**config.mk**
```make
export PLATFORM = asap7
export DESIGN_NAME = mem_refill_unit
export DESIGN_NICKNAME = d
export VERILOG_FILES = /design/src/rtl/mem_refill_unit.sv
export SDC_FILE = /design/constraint.sdc
export NUM_CORES = 1
export LEC_CHECK = 0
export BUFFER_PORTS_ARGS = -buffer_cell BUFx4_ASAP7_75t_R
export CAP_MARGIN = 15
export CORE_MARGIN = 1.2
export CORE_UTILIZATION = 35
export CORNER = TC
export CTS_CLUSTER_SIZE = 12
export DETAILED_ROUTE_END_ITERATION = 6
export RECOVER_POWER = 25
export SLEW_MARGIN = 20
export SYNTH_ARGS = -nofsm -noshare
export SYNTH_HDL_FRONTEND = slang
export SYNTH_SLANG_ARGS = --single-unit
```
**constraint.sdc**
```tcl
# times in ps, capacitances in fF
create_clock -name clk_i -period 270 [get_ports clk_i]
set_clock_uncertainty 5 [all_clocks]
set_input_delay 13.5 -clock clk_i [delete_from_list [all_inputs] [get_ports clk_i]]
set_output_delay 13.5 -clock clk_i [all_outputs]
set_load 10 [all_outputs]
```
**src/rtl/mem_refill_unit.sv**
```systemverilog
// mem_refill_unit: refills a cache line word-by-word from main memory and issues write-through stores
// Ports:
//   clk_i, rst_ni              clock (rising edge), asynchronous active-low reset
//   refill_req_i, wt_req_i     level requests from the cache controller (refill wins when both are high)
//   req_addr_i, wt_data_i      access byte address and write-through data, latched when a request is taken
//   mem_req_o/mem_we_o         memory request (held until mem_ack_i) and direction (1 = write)
//   mem_addr_o, mem_wdata_o    word-aligned memory address and write data
//   mem_ack_i, mem_rdata_i     one-cycle acknowledge with same-cycle read data
//   fill_we_o/fill_idx_o/fill_data_o  data-array write of one refilled word
//   tag_we_o                   tag/valid update once the whole line has arrived
//   busy_o                     high whenever not idle
//   Data_ReadyM_o, Data_Ready_o  one-cycle completion pulses for refill and write-through
// Build option: CRITICAL_WORD_FIRST_EN starts the refill at the requested word and wraps.
module mem_refill_unit #(
    parameter int ADDR_W         = 32,
    parameter int DATA_W         = 32,
    parameter int WORDS_PER_LINE = 4
) (
    input  logic                              clk_i,
    input  logic                              rst_ni,
    input  logic                              refill_req_i,
    input  logic                              wt_req_i,
    input  logic [ADDR_W-1:0]                 req_addr_i,
    input  logic [DATA_W-1:0]                 wt_data_i,
    output logic                              mem_req_o,
    output logic                              mem_we_o,
    output logic [ADDR_W-1:0]                 mem_addr_o,
    output logic [DATA_W-1:0]                 mem_wdata_o,
    input  logic                              mem_ack_i,
    input  logic [DATA_W-1:0]                 mem_rdata_i,
    output logic                              fill_we_o,
    output logic [$clog2(WORDS_PER_LINE)-1:0] fill_idx_o,
    output logic [DATA_W-1:0]                 fill_data_o,
    output logic                              tag_we_o,
    output logic                              busy_o,
    output logic                              Data_ReadyM_o,
    output logic                              Data_Ready_o
);
    localparam int IW = $clog2(WORDS_PER_LINE);
    localparam int LW = IW + 2;

    typedef enum logic [2:0] {IDLE, FILL, FDONE, WT, WDONE} state_t;

    state_t              state_q, state_d;
    logic [IW-1:0]       idx_q, idx_d, cnt_q, cnt_d, idx_nx, start;
    logic [ADDR_W-LW-1:0] line_q, line_d;
    logic                mem_req_q, mem_req_d, mem_we_q, mem_we_d;
    logic [ADDR_W-1:0]   mem_addr_q, mem_addr_d;
    logic [DATA_W-1:0]   mem_wdata_q, mem_wdata_d, fill_data_q, fill_data_d;
    logic                fill_we_q, fill_we_d, tag_we_q, tag_we_d, busy_q, busy_d;
    logic [IW-1:0]       fill_idx_q, fill_idx_d;
    logic                drm_q, drm_d, dr_q, dr_d;
    logic                unused_byte_bits;

    assign unused_byte_bits = ^req_addr_i[1:0];
    assign idx_nx = idx_q + 1'b1;

`ifdef CRITICAL_WORD_FIRST_EN
    assign start = req_addr_i[LW-1:2];
`else
    assign start = '0;
`endif

    // Every output is computed one cycle ahead from the next state so all of them come straight from flops.
    always_comb begin
        state_d     = state_q;
        idx_d       = idx_q;
        cnt_d       = cnt_q;
        line_d      = line_q;
        mem_req_d   = 1'b0;
        mem_we_d    = 1'b0;
        mem_addr_d  = mem_addr_q;
        mem_wdata_d = mem_wdata_q;
        fill_we_d   = 1'b0;
        fill_idx_d  = fill_idx_q;
        fill_data_d = fill_data_q;
        tag_we_d    = 1'b0;
        drm_d       = 1'b0;
        dr_d        = 1'b0;
        case (state_q)
            IDLE: begin
                if (refill_req_i) begin
                    state_d    = FILL;
                    line_d     = req_addr_i[ADDR_W-1:LW];
                    idx_d      = start;
                    cnt_d      = '0;
                    mem_req_d  = 1'b1;
                    mem_addr_d = {req_addr_i[ADDR_W-1:LW], start, 2'b00};
                end else if (wt_req_i) begin
                    state_d     = WT;
                    mem_req_d   = 1'b1;
                    mem_we_d    = 1'b1;
                    mem_addr_d  = {req_addr_i[ADDR_W-1:2], 2'b00};
                    mem_wdata_d = wt_data_i;
                end
            end
            FILL: begin
                mem_req_d = 1'b1;
                if (mem_ack_i) begin
                    fill_we_d   = 1'b1;
                    fill_idx_d  = idx_q;
                    fill_data_d = mem_rdata_i;
                    idx_d       = idx_nx;
                    cnt_d       = cnt_q + 1'b1;
                    mem_addr_d  = {line_q, idx_nx, 2'b00};
                    // Word count is tracked apart from idx because idx may start mid-line and wrap.
                    if (cnt_q == IW'(WORDS_PER_LINE - 1)) begin
                        state_d   = FDONE;
                        mem_req_d = 1'b0;
                        tag_we_d  = 1'b1;
                        drm_d     = 1'b1;
                    end
                end
            end
            WT: begin
                mem_req_d = 1'b1;
                mem_we_d  = 1'b1;
                if (mem_ack_i) begin
                    state_d   = WDONE;
                    mem_req_d = 1'b0;
                    mem_we_d  = 1'b0;
                    dr_d      = 1'b1;
                end
            end
            default: state_d = IDLE;
        endcase
        busy_d = (state_d != IDLE);
    end

    always_ff @(posedge clk_i or negedge rst_ni) begin
        if (!rst_ni) begin
            state_q     <= IDLE;
            idx_q       <= '0;
            cnt_q       <= '0;
            line_q      <= '0;
            mem_req_q   <= 1'b0;
            mem_we_q    <= 1'b0;
            mem_addr_q  <= '0;
            mem_wdata_q <= '0;
            fill_we_q   <= 1'b0;
            fill_idx_q  <= '0;
            fill_data_q <= '0;
            tag_we_q    <= 1'b0;
            busy_q      <= 1'b0;
            drm_q       <= 1'b0;
            dr_q        <= 1'b0;
        end else begin
            state_q     <= state_d;
            idx_q       <= idx_d;
            cnt_q       <= cnt_d;
            line_q      <= line_d;
            mem_req_q   <= mem_req_d;
            mem_we_q    <= mem_we_d;
            mem_addr_q  <= mem_addr_d;
            mem_wdata_q <= mem_wdata_d;
            fill_we_q   <= fill_we_d;
            fill_idx_q  <= fill_idx_d;
            fill_data_q <= fill_data_d;
            tag_we_q    <= tag_we_d;
            busy_q      <= busy_d;
            drm_q       <= drm_d;
            dr_q        <= dr_d;
        end
    end

    assign mem_req_o     = mem_req_q;
    assign mem_we_o      = mem_we_q;
    assign mem_addr_o    = mem_addr_q;
    assign mem_wdata_o   = mem_wdata_q;
    assign fill_we_o     = fill_we_q;
    assign fill_idx_o    = fill_idx_q;
    assign fill_data_o   = fill_data_q;
    assign tag_we_o      = tag_we_q;
    assign busy_o        = busy_q;
    assign Data_ReadyM_o = drm_q;
    assign Data_Ready_o  = dr_q;
endmodule

```
* Word level (Yosys, flattened, before mapping)
Index checks and enable logic that the tools add are counted.
Widths: inputs -> output; s select.
** Storage, ports and cells
- Bits in writable memories :: 0
- Register bits after elaboration :: 139
- ROM bits :: 0
- Latch bits :: 0
- Output and inout port bits :: 105
- Memories kept :: 0
** Operators by class
- Reductions and logical operators :: 8
- Shift-type cells :: 0
- Multiply operators :: 0
- Mux-type cells :: 29
- Equal/unequal tests :: 6
- Divide/modulo/power cells :: 0
- Magnitude comparators :: 0
- Bitwise logic cells :: 1
- $add $sub $neg :: 2
** Operators with widths (count)
- $mux 32 :: 3
- $pmux 32 s2 :: 1
- $mux 3 :: 5
- $mux 1 :: 12
- $pmux 3 s3 :: 1
- $reduce_and 3->1 :: 3
- $pmux 2 s2 :: 2
- $mux 2 :: 3
- $add 2x1->2 const B :: 2
- $ne 2x2->1 const B :: 2
- $reduce_and 2->1 :: 2
- $eq 3x1->1 const B :: 1
- $eq 3x2->1 const B :: 1
- $logic_not 3->1 :: 1
- $ne 3x3->1 const B :: 1
- $pmux 1 s3 :: 1
- $reduce_bool 3->1 :: 1
- $eq 2x2->1 const B :: 1
- $pmux 1 s2 :: 1
- $reduce_bool 2->1 :: 1
- $not 1->1 :: 1

* Depth between registers and ports, before layout
Gate-level depths: netlist (run 1).
- Depth after elaboration :: 5
- Depth in mapped cells :: 7
- Mapped depth without buffers :: 5

* Worst setup path after synthesis (run 1)
Ideal clock, no wire load.
- Path type :: register -> register
- Start :: register, netlist name Data_Ready_o
- End :: register mem_addr_q[23] (netlist: mem_addr_o[23])
- Arrival time :: 227.2 ps
- Path slack :: 13.8 ps
- Required time :: 240.9 ps
- Cell stages (with the launch flop) :: 6
- Cells stage by stage :: DFFASRHQNx1 > OA211x2 > OA21x2 > BUFx6f > OA211x2 > AOI21x1
** RTL lines
- end signal, assigned :: RTL line 154 : mem_addr_q <= mem_addr_d;
- end, declared :: RTL line 48 : logic [ADDR_W-1:0] mem_addr_q, mem_addr_d;

==> summary.md, run 1 <==
| Metric | Value |
|---|---|
| Status | `completed` |
| Unique cell type count in the Yosys netlist | `28` |
| Flop pwr share | `0.277` |
| Vias in the first global route | `7231` |
| Post-synth top cells | `INVx1, DFFASRHQNx1, AO21x1` |
| Crit Path Class | `flop to flop` |
| Crit end category | `flop` |
| Net Sw Frac | `0.444` |
| Final worst path period need | `265 ps` |
| Asr flop ratio synth | `1.00` |
| Sequential-to-total area share from yosys stat | `0.558` |
| Routed WL | `2.30 mm` |
| WL/cell | `1.67 um` |
| Top_reg_cell synth | `DFFASRHQNx1` |
| RSZ-0062 raised after global routing | `true` |
| Antenna-violating nets left | `0` |
| # IOs | `206` |
| Max frequency | `3.78 GHz` |
| Share of layout cells above drive strength 1 | `0.500` |
| Area post-placement | `120 sq um` |
| # setup viols final | `0` |
| Die Area | `345 sq um` |
| CP max stage cell | `DFFASRHQNx1` |
| Crit path cell chain | `AND2x4 -> AND3x1 -> BUFx24 -> NOR2x1 -> AO21x1` |
| Die Ht | `18.6 um` |
| Crit path from | `Data_Ready_o` |
| Final Util | `0.570` |
| Most frequent cell after synthesis | `INVx1` |
| Gr usage total | `0.0795` |
| Initial Util | `0.358` |
| Worst slew pin tran | `260 ps` |
| Post-Syn Area | `91.7 sq um` |
| HP Class | `primary input to flop` |
| Fill cells | `1365` |
| Pleak | `109 nW` |
| Detailed Route Iter0 Violations | `161` |
| Crit path DAT | `334 ps` |
| Final WS setup | `5.15 ps` |
| DRT M2 WL | `924 um` |
| Global-route wire length before repair | `3.57 mm` |
| Maximum fanout along the worst path | `52` |
| Total power | `4.42 mW` |
| Iteration count of the initial detailed-routing pass | `3` |
| Reg clk slew, reported paths | `15 ps` |
| Antenna cells | `0` |
| CTS tree | `done` |
| Crit start category | `flop` |
| Root Buffer | `BUFx4` |
| CTS H-tree depth | `4` |
| Multi-input gate area | `29.9 sq um` |
| Critical Path Max Stage Delay | `80 ps` |
| Logic pwr share | `0.587` |
| Reg2Reg Launch Point | `Data_Ready_o` |
| Cells after Synth | `632` |
| Skew-Pair Late Insertion Delay | `83 ps` |
| Pwr Density | `30300 mW/mm^2` |
| Largest net degree at the start of global routing | `53` |
| Yosys warns | `1` |
| Gr ovfl total | `0` |
| Synth top area share | `0.558` |
| Placeable Area | `256 sq um` |
| Internal power | `2.46 mW` |
| Biggest area consumer among synthesized cells | `DFFASRHQNx1` |
| Max-Cap Viols | `0` |
| HP Start | `mem_ack_i` |
| DP Wirelength | `1.49 mm` |
| Worst vdd ir | `11.6 mV` |
| Area Overhead vs Synth | `59.3%` |
| Post-route cell area | `146 sq um` |
| Final period util | `0.981` |
| Die width | `18.6 um` |
| CTS buffer count | `17` |
| Slew Limit Fails | `0` |
| Relative slew slack | `0.187` |
| Clock power frac | `0.136` |
| Register area | `51.2 sq um` |
| Via-per-instance ratio | `5.67` |
| Final Hold Fails | `0` |
| Total number of vias | `7821` |
| GP Congestion | `0.509` |
| Critical path required time | `339 ps` |
| Hold Path Cell Cnt | `5` |
| CTS sink cnt | `135` |
| Syn avg cell area | `0.145 sq um` |
| Cells on worst reg2reg path | `5` |
| Clk buf depth | `2` |
| # port buffers | `201` |
| Site row count | `59` |
| Nets | `1350` |
| Synth area leaders | `DFFASRHQNx1, AO21x1, INVx1` |
| Wire length on M4 | `212 um` |
| Residual DRC | `0` |
| Sw Pwr | `1.96 mW` |
| Yosys reg bits | `135` |
| Post-Place Setup Slack | `-0.184 ps` |
| Routed wl M3 | `1.06 mm` |
-- stage by stage --
step / hold slack (ps) / setup TNS [ps] / instances
2_1_floorplan: -12.7 / 0 / 767
3_3_place_gp: 27.4 / 0 / 1066
3_5_place_dp: 26.9 / -0.257 / 1066
4_1_cts: -15.7 / 0 / 1318
5_1_grt: 0.113 / -11.7 / 1379
6_report: 3.07 / 0 / 1379
-- cell usage in the layout (no fill, tap or decap), types with 2 or more instances in the layout --
cell         synthesis  layout
BUFx2               19     278
BUFx4                0     202
INVx1              139     139
DFFASRHQNx1        135     135
TIEHIx1              1     135
AO21x1              84      84
NOR2x1              58      58
AND2x2              40      40
OR3x1               33      33
OA211x2             32      32
AOI21x1             29      29
BUFx10               0      20
BUFx3                8      14
AO21x2              12      12
BUFx6f               9       7
OA21x2               6       6
AND3x1               5       5
AO32x1               4       4
NAND2x1              4       4
INVx4                0       4
BUFx8                0       3
TIELOx1              1       2
INVx3                0       2
INVx6                0       2
BUFx24               0       2
-- power by group through the flow --
stage | combinational (mW) | sequential (mW) | clock, mW
3_5_place_dp | 2.49 | 1.24 | 0
6_report | 2.60 | 1.22 | 0.603
5_1_grt | 2.70 | 1.24 | 0.634
4_1_cts | 2.57 | 1.22 | 0.615
2_1_floorplan | 1.94 | 1.21 | 0
3_3_place_gp | 2.48 | 1.23 | 0
-- per-layer routing --
layer	up-vias	share of wire	global-route usage
M6	0	0	0
M7	-	0	0
M5	0	0.046	0.0247
M1	3070	-	-
M3	454	0.46	0.154
M4	105	0.092	0.0280
M2	4192	0.40	0.184
-- cell type report --
type,instances,share of cell area
Sequential cell,135,0.350
Timing Repair Buffer,504,0.303
Multi-Input combinational cell,314,0.205
Inverter,140,0.0420
Tie cell,137,0.0410
Clock buffer,23,0.0308
Tap cell,118,0.0236
Clock inverter,8,0.00499
-- sequential cells by signal, summed over array words and instances (netlist names), 2 cells and up --
| signal | cells |
|---|---|
| fill_data_o | 32 |
| idx_q | 2 |
| mem_addr_o | 30 |
| mem_wdata_o | 32 |
| line_q | 28 |
| fill_idx_o | 2 |
| cnt_q | 2 |
-- critical path: cells and delay by family, from the launching register on --
kind,cells,cell delay (ps)
buffers and inverters,1,31
AOI/OAI and AO/OA,1,25
and+or+nand+nor,3,86
DFF,1,80
-- worst paths after layout --
kind,endpoint,slack [ps]
worst max register to register,line_q[24],5
min in group asynchronous,mem_wdata_o[3],19
worst max-delay path,line_q[24],5
max in group asynchronous,line_q[24],136
worst min-delay path,mem_we_o,3
worst min register to register,mem_addr_o[5],52
-- kinds of logic (layout without fill, tap and decap cells) --
group / after synthesis / in the layout / share of synthesized area
buffers and inverters: 181 / 675 / 0.115
xor gates and xnor gates: 1 / 1 / 0.00175
DFF: 135 / 135 / 0.558
and+or+nand+nor: 145 / 145 / 0.140
AOI/OAI and AO/OA: 168 / 168 / 0.184
other: 2 / 137 / 0.000954
-- repair_timing --
action | CTS | global route
resized for setup | 1 | 6
setup buffers | 1 | 5
setup endpoints to repair | 2 | 46
pin swaps | 0 | 0
hold endpoints to repair | 174 | 53
hold buffers | 220 | 56
No activity file was read; power rests on OpenSTA's default activity.
==> inputs of run 2 (changes only) <==
Settings changed: SKIP_LAST_GASP set to 1.
Clock period 270 ps to 295 ps, I/O delays scaled along.
==> summary.md, run 2 (synthesis gave the netlist of run 1 again) <==
| Metric | Value |
|---|---|
| Status | `completed` |
| Residual DRC | `0` |
| WL/cell | `1.68 um` |
| Post-route cell area | `143 sq um` |
| Post-route insts no fill | `1349` |
| Initial Util | `0.358` |
| # port buffers | `201` |
| Share of layout cells above drive strength 1 | `0.487` |
| Cells on worst reg2reg path | `6` |
| Area Overhead vs Synth | `56.1%` |
| Root Buffer | `BUFx4` |
| Final worst path period need | `287 ps` |
| Iteration count of the initial detailed-routing pass | `4` |
| Pwr Density | `28600 mW/mm^2` |
| CTS H-tree depth | `4` |
| Min Hold Slack | `2.57 ps` |
| Worst vdd ir | `10.3 mV` |
| Antenna-violating nets left | `0` |
| Site row count | `59` |
| Crit end category | `flop` |
| Reg2reg end | `mem_wdata_o[7]` |
| # setup viols final | `0` |
| Total power | `4.09 mW` |
| Final WS setup | `7.65 ps` |
| Crit path cell chain | `BUFx4f -> AND4x1 -> BUFx6f -> NOR2x1 -> AO21x1 -> BUFx2` |
| Crit path DAT | `357 ps` |
| Largest net degree at the start of global routing | `53` |
| Reg clk slew, reported paths | `15 ps` |
| Area post-placement | `119 sq um` |
| Detailed Route Iter0 Violations | `178` |
| Worst slew pin tran | `218 ps` |
| Most frequent cells in the layout | `BUFx2, BUFx4, INVx1` |
| Gr usage total | `0.0790` |
| Post-Place Setup Slack | `0.273 ps` |
| Crit path from | `mem_req_o` |
| Commonest non-fill, non-tap cell in the layout | `BUFx2` |
| Total number of vias | `7643` |
| End of the critical path | `mem_wdata_o[7]` |
| Routed wl M3 | `1.03 mm` |
| DRT M2 WL | `904 um` |
| Antenna cells | `0` |
| Reg2Reg Launch Point | `mem_req_o` |
| Vias in the first global route | `7208` |
| Hold Path Cell Cnt | `4` |
| Critical path required time | `365 ps` |
| Crit start category | `flop` |
| R2R Setup Slk | `8 ps` |
| Routed WL | `2.26 mm` |
| Relative slew slack | `0.318` |
| Skew-Pair Late Insertion Delay | `84 ps` |
| Placeable Area | `256 sq um` |
| Crit Path Class | `flop to flop` |
| Die width | `18.6 um` |
| Wire length on M4 | `219 um` |
| Gr ovfl total | `0` |
| Max-Cap Viols | `0` |
| Dpl cells | `1060` |
| Fill cells | `1411` |
| CTS tree | `done` |
| HP Class | `primary input to flop` |
| CTS sink cnt | `135` |
| Final period util | `0.974` |
| Clk buf depth | `2` |
| Critical Path Max Stage Delay | `75 ps` |
| Maximum fanout along the worst path | `33` |
| Slew Limit Fails | `0` |
| Final Hold Fails | `0` |
| Global-route wire length before repair | `3.56 mm` |
| Max frequency | `3.48 GHz` |
| CP max stage cell | `DFFASRHQNx1` |
| DP Wirelength | `1.46 mm` |
| Die Ht | `18.6 um` |
| Nets | `1321` |
| Die Area | `345 sq um` |
| CTS buffer count | `17` |
| Via-per-instance ratio | `5.67` |
| Pleak | `105 nW` |
| GP Congestion | `0.519` |
| # IOs | `206` |
[run 2: layer usage]
layer	global-route usage	up-vias	part of all wire
M7	0	-	0
M6	0	0	0
M5	0.0276	0	0.046
M4	0.0289	102	0.097
M3	0.147	433	0.46
M2	0.188	4095	0.40
M1	-	3013	-
[run 2: area by class of cell]
type	instances	area (sq um)	area share
Clock inverter	8	0.962	0.00672
Clock buffer	22	4.23	0.0295
Inverter	140	6.14	0.0429
Timing Repair Buffer	474	41.2	0.288
Tap cell	118	3.44	0.0240
Tie cell	137	5.99	0.0419
Sequential cell	135	51.2	0.358
Multi-Input combinational cell	315	30.0	0.209
[run 2: power breakdown]
part | internal (mW) | switching [mW]
sequential | 0.943 | 0.175
clock | 0.308 | 0.226
combinational | 1.02 | 1.42
total | 2.27 | 1.82
[run 2: through the flow]
stage               setup TNS [ps]   util
floorplan                        0      -
global placement             -1.60  0.465
detailed placement               0  0.465
global route                -0.768  0.558
finish                           0  0.558
CTS                              0  0.547
[run 2: worst min path at each step]
stage,start,end
floorplan,rst_ni,Data_ReadyM_o
global placement,rst_ni,mem_wdata_o[3]
detailed placement,rst_ni,mem_wdata_o[3]
CTS,mem_rdata_i[8],fill_data_o[8]
global route,req_addr_i[3],mem_addr_o[3]
finish,req_addr_i[3],mem_addr_o[3]
[run 2: timing repair]
action / in CTS / in global routing
setup buffers: 0 / 0
gates resized for setup: 0 / 1
hold buffers: 219 / 39
hold endpoints to repair: 173 / 23
endpoints found under the setup margin: 0 / 39
[run 2: worst max-delay path, delay by kind of cell (launching register included)]
kind                   cells  cell delay [ps]
flip-flops                 1               75
AO/OA/AOI/OAI              1               24
buffers and inverters      3               97
AND/OR/NAND/NOR            2               65
==> inputs of run 3 (changes only) <==
Settings changed: CAP_MARGIN 15 to 20, CORE_MARGIN 1.2 to not set, TNS_END_PERCENT set to 10.
==> summary.md, run 3 (synthesis gave the netlist of run 1 again) <==
| Metric | Value |
|---|---|
| Worst path top cell family by delay | `simple AND/OR/NAND/NOR gates` |
| Relative slew slack | `0.593` |
| CTS tree | `done` |
| Clk buf depth | `2` |
| Share of layout cells above drive strength 1 | `0.497` |
| CP Depth | `7` |
| CP max stage cell | `DFFASRHQNx1` |
| Antenna cells | `0` |
| Crit end category | `flop` |
| Wire length on M4 | `216 um` |
| Critical path required time | `354 ps` |
| Worst vdd ir | `11.2 mV` |
| Routed wl M3 | `1.06 mm` |
| RSZ-0062 raised after global routing | `false` |
| Final worst path period need | `284 ps` |
| DRT M2 WL | `891 um` |
| HP Class | `primary input to flop` |
| Total number of vias | `7808` |
| Status | `completed` |
| Net Sw Frac | `0.447` |
| GP Congestion | `0.521` |
| Iteration count of the initial detailed-routing pass | `4` |
| Residual DRC | `0` |
| Cell repeated most along the worst path | `BUFx3` |
| Crit path from | `Data_Ready_o` |
| Gr ovfl total | `0` |
| HP Start | `mem_rdata_i[22]` |
| Total power | `4.10 mW` |
| Final period util | `0.963` |
| Crit start category | `flop` |
| Hold Path Cell Cnt | `5` |
| Crit Path Class | `flop to flop` |
| CTS sink cnt | `135` |
| Antenna-violating nets left | `0` |
| Post-route insts no fill | `1372` |
| Max Used Layer | `M5` |
| Crit path DAT | `343 ps` |
| Final Hold Fails | `0` |
| Commonest non-fill, non-tap cell in the layout | `BUFx2` |
| Cells on worst reg2reg path | `7` |
| Routed WL | `2.26 mm` |
| Reg clk slew, reported paths | `15 ps` |
| Critical Path Max Stage Delay | `72 ps` |
| Most frequent cells in the layout | `BUFx2, BUFx4, INVx1` |
| Pleak | `107 nW` |
| Dpl cells | `1066` |
| Vias in the first global route | `7284` |
| Root Buffer | `BUFx4` |
| Worst slew pin tran | `130 ps` |
| Sw Pwr | `1.83 mW` |
| Reg2Reg Launch Point | `Data_Ready_o` |
| Largest net degree at the start of global routing | `49` |
| Detailed Route Iter0 Violations | `126` |
| Via-per-instance ratio | `5.69` |
| Logic pwr share | `0.597` |
| Max frequency | `3.52 GHz` |
| Die Ht | `18.2 um` |
| Clock power frac | `0.131` |
| Site row count | `59` |
| Max-Cap Viols | `0` |
| Area Overhead vs Synth | `58.4%` |
| # IOs | `206` |
| CTS buffer count | `17` |
| Skew-Pair Late Insertion Delay | `83 ps` |
| Die Area | `331 sq um` |
| Crit path cell chain | `BUFx3 -> NAND2x2 -> BUFx3 -> OR3x1 -> NAND2x1 -> OA21x2 -> BUFx2` |
| Slew Limit Fails | `0` |
| WL/cell | `1.64 um` |
| Initial Util | `0.357` |
| Die width | `18.2 um` |
| Setup TNS | `0 ps` |
| CTS H-tree depth | `4` |
| # port buffers | `201` |
| Worst path buffer plus inverter count | `3` |
| # setup viols final | `0` |
| DP Wirelength | `1.47 mm` |
| Pwr Density | `28300 mW/mm^2` |
| Internal power | `2.27 mW` |
| Global-route wire length before repair | `3.50 mm` |
| Maximum fanout along the worst path | `17` |
| Flop pwr share | `0.272` |
| Placeable Area | `257 sq um` |
| Nets | `1342` |
| Gr usage total | `0.0817` |
## run 3: metal layers
metal / up-vias / global-route usage
M1: 3057 / -
M2: 4226 / 0.188
M3: 417 / 0.158
M4: 108 / 0.0280
M5: 0 / 0.0293
M6: 0 / 0
M7: - / 0
## run 3: through the flow
| step | area (sq um) | setup WS [ps] | hold WS, ps | utilization |
|---|---|---|---|---|
| 6_report | 145 | 10.8 | 3.79 | 0.565 |
| 5_1_grt | 145 | 0.742 | 0.0171 | 0.565 |
| 4_1_cts | 141 | 2.16 | -32.0 | 0.549 |
| 3_5_place_dp | 119 | 1.03 | 38.4 | 0.465 |
| 3_3_place_gp | 119 | 1.97 | 39.2 | 0.465 |
| 2_1_floorplan | 97.6 | 38.8 | -11.4 | - |
## run 3: area by class of cell
cell class	instances	area [sq um]
multi-input cells	315	30.0
clock buffers	21	3.99
well taps	118	3.44
flip-flops and latches	135	51.2
repair buffers	495	43.0
fillers	1388	112
tie cells	137	5.99
inverters	140	6.14
clock inverters	11	1.49
## run 3: worst min-delay path: stages
cell	delay, ps
BUFx2	15
BUFx4	24
BUFx2	18
AND2x2	18
AO21x1	17
## run 3: power groups by stage
| stage | clock network, mW | logic, mW | registers, mW |
|---|---|---|---|
| finish | 0.537 | 2.45 | 1.12 |
| global route | 0.562 | 2.54 | 1.13 |
| CTS | 0.546 | 2.43 | 1.12 |
| detailed placement | 0 | 2.25 | 1.13 |
| global placement | 0 | 2.24 | 1.13 |
| floorplan | 0 | 1.77 | 1.11 |
## run 3: final timing paths
kind                              endpoint  slack, ps
max                              line_q[0]         11
min                        fill_data_o[22]          4
max reg2reg                      line_q[0]         11
min reg2reg                 mem_addr_o[29]         52
max in group asynchronous   fill_data_o[3]        170
min in group asynchronous    mem_addr_o[5]         19
## run 3: what timing repair did
| action | 4_1_cts | 5_1_grt |
|---|---|---|
| hold endpoints to repair | 175 | 33 |
| hold buffers | 221 | 46 |
| setup buffers | 0 | 4 |
| resized for setup | 0 | 0 |
| endpoints found under the setup margin | 0 | 30 |
